Note: the PDK is modified. The flow below ran on ASAP7 with modified .lib files, in which the cells' delays, pin capacitances and power were randomly rescaled. The results are therefore not those of the original ASAP7. The other PDK files (.lef, .gds, wire RC) are unchanged.

===== src/rtl/icache_pkg.sv =====
// ============================================================================
// icache_pkg : shared types and address-split helpers for the icache_responder
// Revision   : 1.0
// ============================================================================
`default_nettype none

package icache_pkg;

   typedef enum logic [0:0] {
      IDLE   = 1'b0,
      REFILL = 1'b1
   } icache_state_e;

   localparam int unsigned ADDR_W    = 32;
   localparam int unsigned BYTE_BITS = 2;

   function automatic int unsigned word_bits(input int unsigned line_words);
      return $clog2(line_words);
   endfunction

   function automatic int unsigned index_bits(input int unsigned num_lines);
      return $clog2(num_lines);
   endfunction

   function automatic int unsigned tag_bits(input int unsigned line_words,
                                            input int unsigned num_lines);
      return ADDR_W - BYTE_BITS - word_bits(line_words) - index_bits(num_lines);
   endfunction

endpackage

`default_nettype wire


===== src/rtl/icache_array.sv =====
// ============================================================================
// icache_array : tag/valid/data storage, combinational read, synchronous write
// Revision     : 1.0
// ============================================================================
`default_nettype none

module icache_array
   import icache_pkg::*;
#(
   parameter  int unsigned LINE_WORDS = 4,
   parameter  int unsigned NUM_LINES  = 16,
   parameter  int unsigned TAG_W      = 24,
   localparam int unsigned WORD_W     = word_bits(LINE_WORDS),
   localparam int unsigned IDX_W      = index_bits(NUM_LINES)
) (
   input  logic              clk_i,
   input  logic              rst_i,
   input  logic              inv_i,
   input  logic [IDX_W-1:0]  rd_index_i,
   input  logic [WORD_W-1:0] rd_word_i,
   output logic              rd_valid_o,
   output logic [TAG_W-1:0]  rd_tag_o,
   output logic [31:0]       rd_data_o,
   input  logic              wr_en_i,
   input  logic [IDX_W-1:0]  wr_index_i,
   input  logic [WORD_W-1:0] wr_word_i,
   input  logic [31:0]       wr_data_i,
   input  logic              fill_done_i,
   input  logic [TAG_W-1:0]  wr_tag_i
);

   logic [31:0]          data_q [NUM_LINES][LINE_WORDS];
   logic [TAG_W-1:0]     tag_q  [NUM_LINES];
   logic [NUM_LINES-1:0] valid_q;
   logic [NUM_LINES-1:0] valid_d;

   // A completing fill wins over a same-cycle invalidate for its own line.
   always_comb begin
      valid_d = valid_q;
      if (inv_i)
         valid_d = '0;
      if (fill_done_i)
         valid_d[wr_index_i] = 1'b1;
   end

   always_ff @(posedge clk_i) begin
      if (rst_i)
         valid_q <= '0;
      else
         valid_q <= valid_d;
   end

   always_ff @(posedge clk_i) begin
      if (wr_en_i)
         data_q[wr_index_i][wr_word_i] <= wr_data_i;
      if (fill_done_i)
         tag_q[wr_index_i] <= wr_tag_i;
   end

   assign rd_valid_o = valid_q[rd_index_i];
   assign rd_tag_o   = tag_q[rd_index_i];
   assign rd_data_o  = data_q[rd_index_i][rd_word_i];

endmodule

`default_nettype wire


===== src/rtl/icache_responder.sv =====
// ============================================================================
// icache_responder : direct-mapped read-only instruction cache with line refill
//                    Optional hit/miss counters under ICACHE_STATS_EN.
// Revision         : 1.0
// ============================================================================
`default_nettype none

module icache_responder
   import icache_pkg::*;
#(
   parameter int unsigned LINE_WORDS = 4,
   parameter int unsigned NUM_LINES  = 16
) (
   input  logic        clk_i,
   input  logic        rst_i,
   input  logic [31:0] pc_f_i,
   input  logic        inv_i,
   output logic [31:0] instr_f_o,
   output logic        miss_stall_o,
   output logic        mem_req_o,
   output logic [31:0] mem_addr_o,
   input  logic        mem_ready_i,
   input  logic [31:0] mem_rdata_i
`ifdef ICACHE_STATS_EN
   ,
   output logic [31:0] hit_count_o,
   output logic [31:0] miss_count_o
`endif
);

   localparam int unsigned WORD_W = word_bits(LINE_WORDS);
   localparam int unsigned IDX_W  = index_bits(NUM_LINES);
   localparam int unsigned TAG_W  = tag_bits(LINE_WORDS, NUM_LINES);
   localparam int unsigned LINE_W = IDX_W + TAG_W;

   icache_state_e     state_q, state_d;
   logic [WORD_W-1:0] beat_q, beat_d;
   logic [LINE_W-1:0] line_q, line_d;
   logic              mem_req_q, mem_req_d;
   logic [31:0]       mem_addr_q, mem_addr_d;

   logic [WORD_W-1:0] pc_word;
   logic [IDX_W-1:0]  pc_index;
   logic [TAG_W-1:0]  pc_tag;
   logic [LINE_W-1:0] pc_line;
   logic              rd_valid;
   logic [TAG_W-1:0]  rd_tag;
   logic              hit;
   logic              beat_accept;
   logic              last_beat;
   logic              unused_pc;

   assign pc_word   = pc_f_i[BYTE_BITS +: WORD_W];
   assign pc_index  = pc_f_i[BYTE_BITS + WORD_W +: IDX_W];
   assign pc_tag    = pc_f_i[31 -: TAG_W];
   assign pc_line   = pc_f_i[31 -: LINE_W];
   assign unused_pc = ^pc_f_i[1:0];

   assign hit          = (state_q == IDLE) && rd_valid && (rd_tag == pc_tag);
   assign miss_stall_o = !hit;
   assign beat_accept  = (state_q == REFILL) && mem_ready_i;
   assign last_beat    = (beat_q == WORD_W'(LINE_WORDS - 1));
   assign mem_req_o    = mem_req_q;
   assign mem_addr_o   = mem_addr_q;

   icache_array #(
      .LINE_WORDS (LINE_WORDS),
      .NUM_LINES  (NUM_LINES),
      .TAG_W      (TAG_W)
   ) u_array (
      .clk_i       (clk_i),
      .rst_i       (rst_i),
      .inv_i       (inv_i),
      .rd_index_i  (pc_index),
      .rd_word_i   (pc_word),
      .rd_valid_o  (rd_valid),
      .rd_tag_o    (rd_tag),
      .rd_data_o   (instr_f_o),
      .wr_en_i     (beat_accept),
      .wr_index_i  (line_q[IDX_W-1:0]),
      .wr_word_i   (beat_q),
      .wr_data_i   (mem_rdata_i),
      .fill_done_i (beat_accept && last_beat),
      .wr_tag_i    (line_q[LINE_W-1 -: TAG_W])
   );

   // Request and address are precomputed for the next cycle so both leave as flops.
   always_comb begin
      state_d    = state_q;
      beat_d     = beat_q;
      line_d     = line_q;
      mem_req_d  = mem_req_q;
      mem_addr_d = mem_addr_q;
      case (state_q)
         IDLE: begin
            if (!hit) begin
               state_d    = REFILL;
               line_d     = pc_line;
               beat_d     = '0;
               mem_req_d  = 1'b1;
               mem_addr_d = {pc_line, {WORD_W{1'b0}}, 2'b00};
            end
         end
         REFILL: begin
            if (mem_ready_i) begin
               beat_d = beat_q + WORD_W'(1);
               if (last_beat) begin
                  state_d    = IDLE;
                  mem_req_d  = 1'b0;
                  mem_addr_d = '0;
               end else begin
                  mem_addr_d = {line_q, beat_d, 2'b00};
               end
            end
         end
         default: state_d = IDLE;
      endcase
   end

   always_ff @(posedge clk_i) begin
      if (rst_i) begin
         state_q    <= IDLE;
         beat_q     <= '0;
         line_q     <= '0;
         mem_req_q  <= 1'b0;
         mem_addr_q <= '0;
      end else begin
         state_q    <= state_d;
         beat_q     <= beat_d;
         line_q     <= line_d;
         mem_req_q  <= mem_req_d;
         mem_addr_q <= mem_addr_d;
      end
   end

`ifdef ICACHE_STATS_EN
   logic [31:0] hit_count_q, hit_count_d;
   logic [31:0] miss_count_q, miss_count_d;

   always_comb begin
      hit_count_d  = hit_count_q;
      miss_count_d = miss_count_q;
      if (hit && (hit_count_q != '1))
         hit_count_d = hit_count_q + 32'd1;
      if ((state_q == IDLE) && !hit && (miss_count_q != '1))
         miss_count_d = miss_count_q + 32'd1;
   end

   always_ff @(posedge clk_i) begin
      if (rst_i) begin
         hit_count_q  <= '0;
         miss_count_q <= '0;
      end else begin
         hit_count_q  <= hit_count_d;
         miss_count_q <= miss_count_d;
      end
   end

   assign hit_count_o  = hit_count_q;
   assign miss_count_o = miss_count_q;
`endif

endmodule

`default_nettype wire


===== config.mk =====
export PLATFORM = asap7
export DESIGN_NAME = icache_responder
export DESIGN_NICKNAME = d
export VERILOG_FILES = /design/src/rtl/icache_pkg.sv /design/src/rtl/icache_array.sv /design/src/rtl/icache_responder.sv
export SDC_FILE = /design/constraint.sdc
export NUM_CORES = 2
export LEC_CHECK = 0
export ABC_AREA = 0
export BUFFER_PORTS_ARGS = -buffer_cell BUFx3_ASAP7_75t_R
export CAP_MARGIN = 0
export CORE_MARGIN = 0.75
export CORE_UTILIZATION = 58
export CORNER = WC
export CTS_CLUSTER_DIAMETER = 15
export DETAILED_ROUTE_END_ITERATION = 6
export PLACE_DENSITY = 0.81
export SYNTH_ARGS = -nofsm -noshare
export SYNTH_HDL_FRONTEND = slang
export SYNTH_SLANG_ARGS = --single-unit
export WC_NLDM_LIB_FILES = /design/modified/asap7sc7p5t_AO_RVT_SS_nldm_211120.lib /design/modified/asap7sc7p5t_INVBUF_RVT_SS_nldm_220122.lib /design/modified/asap7sc7p5t_OA_RVT_SS_nldm_211120.lib /design/modified/asap7sc7p5t_SIMPLE_RVT_SS_nldm_211120.lib /design/modified/asap7sc7p5t_SEQ_RVT_SS_nldm_220123.lib

===== constraint.sdc =====
# times in ps, capacitances in fF
create_clock -name clk_i -period 1130 [get_ports clk_i]
set_input_delay 339 -clock clk_i [delete_from_list [all_inputs] [get_ports clk_i]]
set_output_delay 339 -clock clk_i [all_outputs]
set_load 1 [all_outputs]

===== asap7_excerpts/config.mk =====
# Some lines of asap7/config.mk
# A value set with ?= is a default, which the design's own settings replace.
export DONT_USE_CELLS          = *x1p*_ASAP7* *xp*_ASAP7*
export DONT_USE_CELLS          += SDF* ICG*
export IO_PLACER_H             ?= M4
export IO_PLACER_V             ?= M5
export MIN_ROUTING_LAYER       ?= M2
export MIN_CLK_ROUTING_LAYER   ?= M4
export MAX_ROUTING_LAYER       ?= M7

===== asap7_excerpts/tech.lef =====
# Some lines of asap7/lef/asap7_tech_1x_201209.lef
LAYER M1
  TYPE ROUTING ;
  DIRECTION VERTICAL ;
  PITCH 0.036 ;
  WIDTH 0.018 ;
END M1
LAYER M2
  TYPE ROUTING ;
  DIRECTION HORIZONTAL ;
  WIDTH 0.018 ;
  PITCH 0.045 0.036 ;
END M2
LAYER M3
  TYPE ROUTING ;
  DIRECTION VERTICAL ;
  PITCH 0.036 ;
  WIDTH 0.018 ;
END M3
LAYER M4
  TYPE ROUTING ;
  DIRECTION HORIZONTAL ;
  PITCH 0.048 ;
  WIDTH 0.024 ;
END M4
LAYER M5
  TYPE ROUTING ;
  DIRECTION VERTICAL ;
  PITCH 0.048 ;
  WIDTH 0.024 ;
END M5
LAYER M6
  TYPE ROUTING ;
  DIRECTION HORIZONTAL ;
  PITCH 0.064 ;
  WIDTH 0.032 ;
END M6
LAYER M7
  TYPE ROUTING ;
  DIRECTION VERTICAL ;
  PITCH 0.064 ;
  WIDTH 0.032 ;
  TYPE ROUTING ;
  DIRECTION VERTICAL ;
END M7
# Some lines of asap7/lef/asap7sc7p5t_28_R_1x_220121a.lef
SITE asap7sc7p5t
  CLASS CORE ;
  SIZE 0.054 BY 0.270 ;
END asap7sc7p5t

===== asap7_excerpts/setRC.tcl =====
# Some lines of asap7/setRC.tcl
# kohm/um and fF/um, for estimates until the routed wires are extracted.
set_layer_rc -layer M2 -resistance 4.62311E-02 -capacitance 1.84542E-01
set_layer_rc -layer M3 -resistance 3.63251E-02 -capacitance 1.53955E-01
set_layer_rc -layer M4 -resistance 2.03083E-02 -capacitance 1.89434E-01
set_layer_rc -layer M5 -resistance 1.93005E-02 -capacitance 1.71593E-01
set_layer_rc -layer M6 -resistance 1.18619E-02 -capacitance 1.76146E-01
set_layer_rc -layer M7 -resistance 1.25311E-02 -capacitance 1.47030E-01
set_wire_rc -signal -resistance 3.23151E-02 -capacitance 1.73323E-01
set_wire_rc -clock -resistance 5.13971E-02 -capacitance 1.44549E-01

===== asap7_excerpts/modified/cells.lib =====
/* modified .lib: these are not the original PDK's values */
/* Excerpt of the modified library that the flow read. It holds, for a selection of cell families,
   the type with the most instances after synthesis. It also covers part of the worst setup path
   after layout. Delay tables are given for some arcs of that path, cut to the rows and columns near
   its slews and loads. Of an arc's conditions, only those that set its delay on the path are kept.
   The other tables are samples, cut to their first index points. All files have the units and
   conditions of the first. Everything else is left out. */
/* /design/modified/asap7sc7p5t_AO_RVT_SS_nldm_211120.lib (modified) */
library (asap7sc7p5t_AO_RVT_SS_nldm_211120) {
  delay_model : table_lookup;
  capacitive_load_unit (1,ff);
  leakage_power_unit : "1pW";
  time_unit : "1ps";
  voltage_unit : "1V";
  nom_voltage : 0.63;
  lu_table_template (delay_template_7x7_x1) {
    variable_1 : input_net_transition;
    variable_2 : total_output_net_capacitance;
  }
  power_lut_template (power_template_7x7_x1) {
    variable_1 : input_transition_time;
    variable_2 : total_output_net_capacitance;
  }
  cell (AO21x1_ASAP7_75t_R) {
    area : 0.08748;
    leakage_power () {
      value : 1420.06;
    }
    pin (Y) {
      direction : output;
      function : "(A1 * A2) + (B)";
      internal_power () {
        related_pin : "B";
        when : "(!A1 * !A2)";
        rise_power (power_template_7x7_x1) {
          index_1 ("5, 10");
          index_2 ("0.72, 1.44");
          values ( \
            "0.0610999, 0.0631042", \
            "0.05933, 0.0614119" \
          );
        }
      }
    }
    pin (A1) {
      direction : input;
      capacitance : 0.44762;
    }
    pin (A2) {
      direction : input;
      capacitance : 0.459579;
    }
    pin (B) {
      direction : input;
      capacitance : 0.460353;
    }
  }
  cell (AOI21x1_ASAP7_75t_R) {
    area : 0.11664;
    pin (Y) {
      direction : output;
      function : "(!A1 * !B) + (!A2 * !B)";
      timing () {
        related_pin : "A2";
        timing_sense : negative_unate;
        timing_type : combinational;
        cell_rise (delay_template_7x7_x1) {
          index_1 ("10, 20");
          index_2 ("0.36, 0.72");
          values ( \
            "12.3777, 14.4662", \
            "14.6174, 16.7517" \
          );
        }
      }
    }
    pin (A1) {
      direction : input;
      capacitance : 0.895621;
    }
    pin (A2) {
      direction : input;
      capacitance : 0.770256;
    }
    pin (B) {
      direction : input;
      capacitance : 0.927724;
    }
  }
}
/* /design/modified/asap7sc7p5t_INVBUF_RVT_SS_nldm_220122.lib (modified) */
library (asap7sc7p5t_INVBUF_RVT_SS_nldm_211120) {
  lu_table_template (delay_template_7x7_x1) {
    variable_1 : input_net_transition;
    variable_2 : total_output_net_capacitance;
  }
  cell (BUFx12_ASAP7_75t_R) {
    area : 0.23328;
    pin (Y) {
      direction : output;
      function : "A";
      timing () {
        related_pin : "A";
        timing_sense : positive_unate;
        timing_type : combinational;
        cell_rise (delay_template_7x7_x1) {
          index_1 ("5, 10");
          index_2 ("11.52, 23.04, 46.08");
          values ( \
            "22.4926, 27.4709, 36.3787", \
            "23.6524, 28.6332, 37.5428" \
          );
        }
      }
    }
    pin (A) {
      direction : input;
      capacitance : 1.24431;
    }
  }
  cell (BUFx2_ASAP7_75t_R) {
    area : 0.0729;
    leakage_power () {
      value : 1697.31;
    }
    pin (Y) {
      direction : output;
      function : "A";
    }
    pin (A) {
      direction : input;
      capacitance : 0.562215;
    }
  }
  cell (INVx1_ASAP7_75t_R) {
    area : 0.04374;
    leakage_power () {
      value : 346.507;
    }
    pin (Y) {
      direction : output;
      function : "!A";
      timing () {
        related_pin : "A";
        timing_sense : negative_unate;
        timing_type : combinational;
        cell_rise (delay_template_7x7_x1) {
          index_1 ("5, 10, 20");
          index_2 ("0.72, 1.44");
          values ( \
            "9.14115, 13.4534", \
            "10.7691, 15.1111", \
            "13.9932, 18.4265" \
          );
        }
      }
    }
    pin (A) {
      direction : input;
      capacitance : 0.520889;
    }
  }
}
/* /design/modified/asap7sc7p5t_OA_RVT_SS_nldm_211120.lib (modified) */
library (asap7sc7p5t_OA_RVT_SS_nldm_211120) {
  lu_table_template (delay_template_7x7_x1) {
    variable_1 : input_net_transition;
    variable_2 : total_output_net_capacitance;
  }
  cell (OA211x2_ASAP7_75t_R) {
    area : 0.11664;
    leakage_power () {
      value : 1750.88;
    }
    pin (Y) {
      direction : output;
      function : "(A1 * B * C) + (A2 * B * C)";
      timing () {
        related_pin : "B";
        timing_sense : positive_unate;
        timing_type : combinational;
        when : "(A1 * A2 * C)";
        cell_fall (delay_template_7x7_x1) {
          index_1 ("10, 20, 40");
          index_2 ("1.44, 2.88");
          values ( \
            "32.6213, 36.3565", \
            "34.5429, 38.2765", \
            "38.7575, 42.4886" \
          );
        }
      }
    }
    pin (A1) {
      direction : input;
      capacitance : 0.475144;
    }
    pin (A2) {
      direction : input;
      capacitance : 0.505473;
    }
    pin (B) {
      direction : input;
      capacitance : 0.383189;
    }
    pin (C) {
      direction : input;
      capacitance : 0.393914;
    }
  }
}
/* /design/modified/asap7sc7p5t_SIMPLE_RVT_SS_nldm_211120.lib (modified) */
library (asap7sc7p5t_SIMPLE_RVT_SS_nldm_211120) {
  lu_table_template (delay_template_7x7_x1) {
    variable_1 : input_net_transition;
    variable_2 : total_output_net_capacitance;
  }
  power_lut_template (power_template_7x7_x1) {
    variable_1 : input_transition_time;
    variable_2 : total_output_net_capacitance;
  }
  cell (AND2x2_ASAP7_75t_R) {
    area : 0.08748;
    leakage_power () {
      value : 1377.66;
    }
    pin (Y) {
      direction : output;
      function : "(A * B)";
    }
    pin (A) {
      direction : input;
      capacitance : 0.581745;
    }
    pin (B) {
      direction : input;
      capacitance : 0.637504;
    }
  }
  cell (AND3x1_ASAP7_75t_R) {
    area : 0.08748;
    pin (Y) {
      direction : output;
      function : "(A * B * C)";
      timing () {
        related_pin : "B";
        timing_sense : positive_unate;
        timing_type : combinational;
        cell_rise (delay_template_7x7_x1) {
          index_1 ("5, 10, 20, 40");
          index_2 ("2.88, 5.76");
          values ( \
            "32.384, 44.7094", \
            "33.1995, 45.5272", \
            "34.7692, 47.0977", \
            "37.8044, 50.1493" \
          );
        }
      }
    }
    pin (A) {
      direction : input;
      capacitance : 0.713268;
    }
    pin (B) {
      direction : input;
      capacitance : 0.664473;
    }
    pin (C) {
      direction : input;
      capacitance : 0.663446;
    }
  }
  cell (NAND2x1_ASAP7_75t_R) {
    area : 0.08748;
    leakage_power () {
      value : 581.343;
    }
    pin (Y) {
      direction : output;
      function : "(!A) + (!B)";
      timing () {
        related_pin : "A";
        timing_sense : negative_unate;
        timing_type : combinational;
        cell_fall (delay_template_7x7_x1) {
          index_1 ("20, 40, 80, 160");
          index_2 ("0.72, 1.44");
          values ( \
            "13.2144, 16.2957", \
            "16.4937, 20.1866", \
            "20.9931, 25.8713", \
            "25.9825, 32.9738" \
          );
        }
      }
    }
    pin (A) {
      direction : input;
      capacitance : 1.08213;
    }
    pin (B) {
      direction : input;
      capacitance : 1.0816;
    }
  }
  cell (NOR2x1_ASAP7_75t_R) {
    area : 0.08748;
    leakage_power () {
      value : 1000.87;
    }
    pin (Y) {
      direction : output;
      function : "(!A * !B)";
      timing () {
        related_pin : "A";
        timing_sense : negative_unate;
        timing_type : combinational;
        cell_fall (delay_template_7x7_x1) {
          index_1 ("20, 40, 80");
          index_2 ("1.44, 2.88");
          values ( \
            "13.7267, 18.3648", \
            "18.4242, 23.3741", \
            "25.2725, 31.9776" \
          );
        }
      }
      internal_power () {
        related_pin : "B";
        rise_power (power_template_7x7_x1) {
          index_1 ("5, 10, 20");
          index_2 ("0.72, 1.44");
          values ( \
            "0.179063, 0.181669", \
            "0.174262, 0.177388", \
            "0.170389, 0.172932" \
          );
        }
      }
    }
    pin (A) {
      direction : input;
      capacitance : 1.16585;
    }
    pin (B) {
      direction : input;
      capacitance : 1.18501;
    }
  }
  cell (OR3x1_ASAP7_75t_R) {
    area : 0.08748;
    leakage_power () {
      value : 600.87;
    }
    pin (Y) {
      direction : output;
      function : "(A) + (B) + (C)";
      timing () {
        related_pin : "C";
        timing_sense : positive_unate;
        timing_type : combinational;
        cell_fall (delay_template_7x7_x1) {
          index_1 ("5, 10, 20");
          index_2 ("0.72, 1.44");
          values ( \
            "26.3115, 29.6813", \
            "27.0128, 30.3857", \
            "28.2368, 31.6046" \
          );
        }
      }
    }
    pin (A) {
      direction : input;
      capacitance : 0.626064;
    }
    pin (B) {
      direction : input;
      capacitance : 0.582429;
    }
    pin (C) {
      direction : input;
      capacitance : 0.583023;
    }
  }
  cell (TIELOx1_ASAP7_75t_R) {
    area : 0.04374;
    leakage_power () {
      value : 1.28705;
    }
    pin (L) {
      direction : output;
      function : "0";
    }
  }
  cell (XNOR2x2_ASAP7_75t_R) {
    area : 0.16038;
    leakage_power () {
      value : 3050.36;
    }
    pin (Y) {
      direction : output;
      function : "(A * B) + (!A * !B)";
      timing () {
        related_pin : "A";
        timing_sense : positive_unate;
        timing_type : combinational;
        when : "B";
        cell_rise (delay_template_7x7_x1) {
          index_1 ("5, 10");
          index_2 ("1.44, 2.88");
          values ( \
            "30.9369, 36.6463", \
            "32.2208, 37.9322" \
          );
        }
      }
    }
    pin (A) {
      direction : input;
      capacitance : 0.84806;
    }
    pin (B) {
      direction : input;
      capacitance : 0.807264;
    }
  }
}
/* /design/modified/asap7sc7p5t_SEQ_RVT_SS_nldm_220123.lib (modified) */
library (asap7sc7p5t_SEQ_RVT_SS_nldm_220123) {
  lu_table_template (delay_template_7x7) {
    variable_1 : input_net_transition;
    variable_2 : total_output_net_capacitance;
  }
  power_lut_template (passive_power_template_7x1) {
    variable_1 : input_transition_time;
  }
  cell (DFFHQNx1_ASAP7_75t_R) {
    area : 0.2916;
    leakage_power () {
      value : 2864.9;
    }
    pin (QN) {
      direction : output;
      function : "IQN";
      timing () {
        related_pin : "CLK";
        timing_sense : non_unate;
        timing_type : rising_edge;
        cell_rise (delay_template_7x7) {
          index_1 ("5, 10");
          index_2 ("0.72, 1.44, 2.88");
          values ( \
            "37.2025, 41.3287, 48.0853", \
            "38.1783, 42.3017, 49.0614" \
          );
        }
      }
    }
    pin (CLK) {
      direction : input;
      capacitance : 0.482369;
      internal_power () {
        when : "(!D * !QN)";
        fall_power (passive_power_template_7x1) {
          index_1 ("5, 10, 20");
          values ( \
            "0.496432, 0.494119, 0.489612" \
          );
        }
      }
    }
    pin (D) {
      direction : input;
      capacitance : 0.566704;
    }
    ff (IQN,IQNN) {
      clocked_on : "CLK";
      next_state : "!D";
    }
  }
}

The following results are with the modified .lib, not the original.
# ---- Cells and area after synthesis, for the excerpt's cell types
# cell_type count area_um2
set synth_cell_usage {}
lappend synth_cell_usage {AO21x1 3598 314.753}
lappend synth_cell_usage {DFFHQNx1 2508 731.333}
lappend synth_cell_usage {NOR2x1 1966 171.986}
lappend synth_cell_usage {BUFx2 1317 96.009}
lappend synth_cell_usage {AND2x2 863 75.495}
lappend synth_cell_usage {NAND2x1 785 68.672}
lappend synth_cell_usage {OA211x2 579 67.535}
lappend synth_cell_usage {INVx1 500 21.870}
lappend synth_cell_usage {AND3x1 271 23.707}
lappend synth_cell_usage {OR3x1 204 17.846}
lappend synth_cell_usage {AOI21x1 35 4.082}
lappend synth_cell_usage {XNOR2x2 5 0.802}
lappend synth_cell_usage {TIELOx1 1 0.044}
lappend synth_cell_usage {{other types (27)} 865 92.802}
lappend synth_cell_usage {{all cells} 13497 1686.935}

# ---- Cell delays on the worst setup path of the routed design
# Extracted parasitics: loads include the wires, and delays are computed at the effective capacitance, not at the whole load.
dict set report layout_launch {
  path_kind {input -> output}
  port_arrival_ps 339.0
}
# cell_type pins edges input_wire_delay_ps in_slew_ps fanout load_fF cell_delay_ps
set layout_path_arcs {}
lappend layout_path_arcs {BUFx12 A->Y rise->rise 0.1 0.3 19 26.74 20.9}
lappend layout_path_arcs {BUFx24 A->Y rise->rise 6.5 36.8 70 79.81 32.5}
lappend layout_path_arcs {BUFx12f A->Y rise->rise 77.6 242.9 59 50.50 56.6}
lappend layout_path_arcs {BUFx3 A->Y rise->rise 13.8 66.6 14 12.11 41.5}
lappend layout_path_arcs {NAND2x1 A->Y rise->fall 2.9 45.6 1 0.53 16.1}
lappend layout_path_arcs {OA211x2 B->Y fall->fall 0.0 13.1 1 0.88 31.7}
lappend layout_path_arcs {OR3x1 C->Y fall->fall 0.1 12.9 1 1.06 28.9}
lappend layout_path_arcs {AOI21x1 A2->Y fall->rise 0.1 13.7 1 0.70 15.2}
lappend layout_path_arcs {OR3x1 B->Y rise->rise 0.1 34.6 1 0.73 18.0}
lappend layout_path_arcs {AND3x1 B->Y rise->rise 0.1 10.5 1 3.53 35.5}
lappend layout_path_arcs {NOR2x1 A->Y rise->fall 1.4 40.2 1 2.28 21.1}
lappend layout_path_arcs {BUFx3 A->Y fall->fall 0.7 23.1 1 1.21 20.2}
dict set report layout_path_end {
  arrival_ps 780.8
  required_ps 791.0
  setup_slack_ps 10.2
}

The following results are with the modified .lib, not the original.
==> flow_metrics.py <==
metrics = {
    "route": {
        "wl_m3_mm": 19.8,
        "vias": 118478,
        "wl_per_cell_um": 3.02,
        "drt_iter0_markers": 2972,
        "drt_wl_total_mm": 40.7,
        "wl_m4_mm": 6.58,
        "drt-m2-wl_mm": 13.5,
        "remaining_drc_errors": 0,
        "ant_nets": 0,
        "vias_per_cell": 8.81,
        "drtPass1Iterations": 7,
    },
    "worst_setup_path": {
        "worst-path-max-fanout": 70,
        "critPathTopFamily": "buffers and inverters",
        "crit_path_max_incr_delay_ps": 57,
        "endpoint_kind": "primary output",
        "path_class": "input port to primary output",
        "critPathBufInv": 5,
        "cp.arrival_ps": 781,
        "cpMaxStageDelayCell": "BUFx12f",
        "cp-start-kind": "input port",
        "crit_required_ps": 791,
        "crit_chain": "BUFx12, BUFx24, BUFx12f, BUFx3, NAND2x1, OA211x2, OR3x1, AOI21x1, OR3x1, AND3x1, NOR2x1, BUFx3",
    },
    "synthesis": {
        "async_reset_ff_frac": 0,
        "avgSynthCellArea_um2": 0.125,
        "synth-warning-count": 1,
        "ys.flop_type": "DFFHQNx1",
        "synth.top_cells.by_area": "DFFHQNx1 43%, AO21x1 19%, NOR2x1 10%, BUFx2 5.7%, AND2x2 4.5%",
        "ys_types": 40,
        "synthesis.instances": 13497,
        "synth_top_cell_by_area": "DFFHQNx1",
        "syn_area_mm2": 0.00169,
        "yosysSeqAreaShare": 0.434,
        "synth.ff_latch_count": 2508,
        "synth_top_area_frac": 0.434,
    },
    "layout": {
        "layout_commonest_cell": "AO21x1",
        "drive_gt1_frac": 0.217,
        "area_growth_pct": 1.93,
        "num-nets-final": 12820,
        "n_antenna_cell": 0,
        "layout_common_cells": "3598 x AO21x1, 2508 x DFFHQNx1, 1966 x NOR2x1, 863 x AND2x2, 785 x NAND2x1",
        "finish.utilization": 0.594,
        "final_cell_area_mm2": 0.00172,
    },
    "sta": {
        "hold_viol": 0,
        "rsz0062_at_grt": "no",
        "finalCritPeriodShare": 0.991,
        "max_freq_mhz": 893,
        "final-setup-viol-count": 0,
        "timing.final.crit_period_ps": 1120,
        "skew_ps": 17.8,
        "drv_slew": 0,
        "maxSlewHeadroom": 0.0554,
        "setup_tns_ps": 0,
        "timing.hold.ws_ps": 56.6,
        "worst_pin_slew_ps": 302,
    },
    "place": {
        "numPortBuffers": 129,
        "dpl-instance-area_mm2": 0.00165,
        "dp_hpwl_mm": 24.4,
        "routabilityCongestion": 0.585,
    },
    "floorplan": {
        "chipHeight_um": 55.4,
        "die_w_um": 55.4,
        "core_mm2": 0.00290,
        "die_area_mm2": 0.00307,
        "std_cell_rows": 199,
        "io_pins": 134,
        "start_util": 0.583,
    },
    "grt": {
        "gr-usage-all-layers": 0.152,
        "grt_pass1_wl_mm": 59.9,
        "grt_max_degree": 91,
        "grt_pass1_vias": 104844,
        "overflow": 0,
    },
    "clock_network": {
        "cts_buffers": 140,
        "cts_tree": "built",
        "cts-root-buf": "BUFx16f",
        "clk_path_buf_depth": 4,
        "path_clk_slew_ps": 15,
        "worstSkewPairLatency_ps": 116,
        "cts_hold_buf": 0,
        "clock_sinks": 2508,
        "h-tree-depth": 4,
        "post-cts-setup-buffer-count": 0,
    },
    "power": {
        "irDropWorstVdd_mv": 2.94,
        "power.leakage_nw": 18400,
        "powerDensity_mw_per_mm2": 3070,
    },
    "worst_hold_path": {
        "hp-class": "flip-flop to flip-flop",
    },
    "outcome": {
        "status": "completed",
    },
    "run": {
        "maxCapViolations": 0,
    },
}
-- Yosys cell counts (all sizes together) (38+ instances only) --
cell type and number:
INV 502, NAND2 785, OR2 96, OA211 579, OAI21 63, AND2 863, BUF 1353, OA21 517
AND3 299, AO221 38, NOR2 1966, DFFHQN 2508, OR3 204, AO21 3598
-- tightest hold or removal path, cell delays in order (launching register included) --
cell,delay (ps)
DFFHQNx1,42
NAND2x1,12
OA21x2,14
-- per-layer routing --
layer  vias to the layer above  GRT usage  part of all wire
M1                       43416          -                 -
M3                        9650      0.318              0.49
M2                       64660      0.363              0.33
M5                          24     0.0205             0.019
M6                           0          0           0.00089
M7                           -          0                 0
M4                         728     0.0385              0.16
-- report_power, final --
group	leakage, nW	switching (W)	internal [W]	total (W)
logic	9700	0.000296	0.000321	0.000626
clock network	1320	0.000768	0.00115	0.00192
registers	7370	0.000128	0.00260	0.00274
total	18400	0.00119	0.00408	0.00529
-- repair_timing --
action	in CTS	in global routing
setup endpoints to repair	0	2
gates resized for setup	0	1
endpoints found under the hold margin	0	0
-- logic make-up (layout without fill, tap and decap cells) --
family / Yosys count / in the layout / synth area share
flip-flops: 2508 / 2508 / 0.434
other: 1 / 2 / 0.0000259
buffers and inverters: 1855 / 1203 / 0.0722
AO/OA/AOI/OAI: 4884 / 4884 / 0.273
XOR/XNOR: 6 / 6 / 0.000570
AND/OR/NAND/NOR: 4243 / 4243 / 0.221
-- per-stage QoR --
step,instances,setup slack [ps],power [W]
4_1_cts,13445,44.5,0.00528
2_1_floorplan,13498,81.7,0.00333
6_report,13445,10.2,0.00529
5_1_grt,13445,5.20,0.00537
3_5_place_dp,13209,44.2,0.00341
3_3_place_gp,13209,44.1,0.00340
-- registers in the layout, summed over array words and instances, names as in the netlist --
name,count
u_array.tag_q,384
state_q,1
mem_addr_o,30
u_array.valid_q,16
mem_req_o,1
line_q,28
u_array.data_q,2048
-- final cells by class --
class                   count  area [um^2]
inverters                 502         22.2
multi-input cells        9133          834
clock inverters            84         6.21
clock buffers             152         63.3
well taps                 599         17.5
flip-flops and latches   2508          731
repair buffers            465         45.1
fillers                 13544         1180
tie cells                   2       0.0875
-- final timing paths --
check,startpoint,to,slack (ps),cells after the start
max,pc_f_i[5],instr_f_o[19],10,12
min,u_array.data_q[4][3],u_array.data_q[4][3],57,2
max reg2reg,line_q[1],u_array.data_q[2][75],503,8
min reg2reg,u_array.data_q[4][3],u_array.data_q[4][3],57,2
Power figures use the tool's default switching activity.
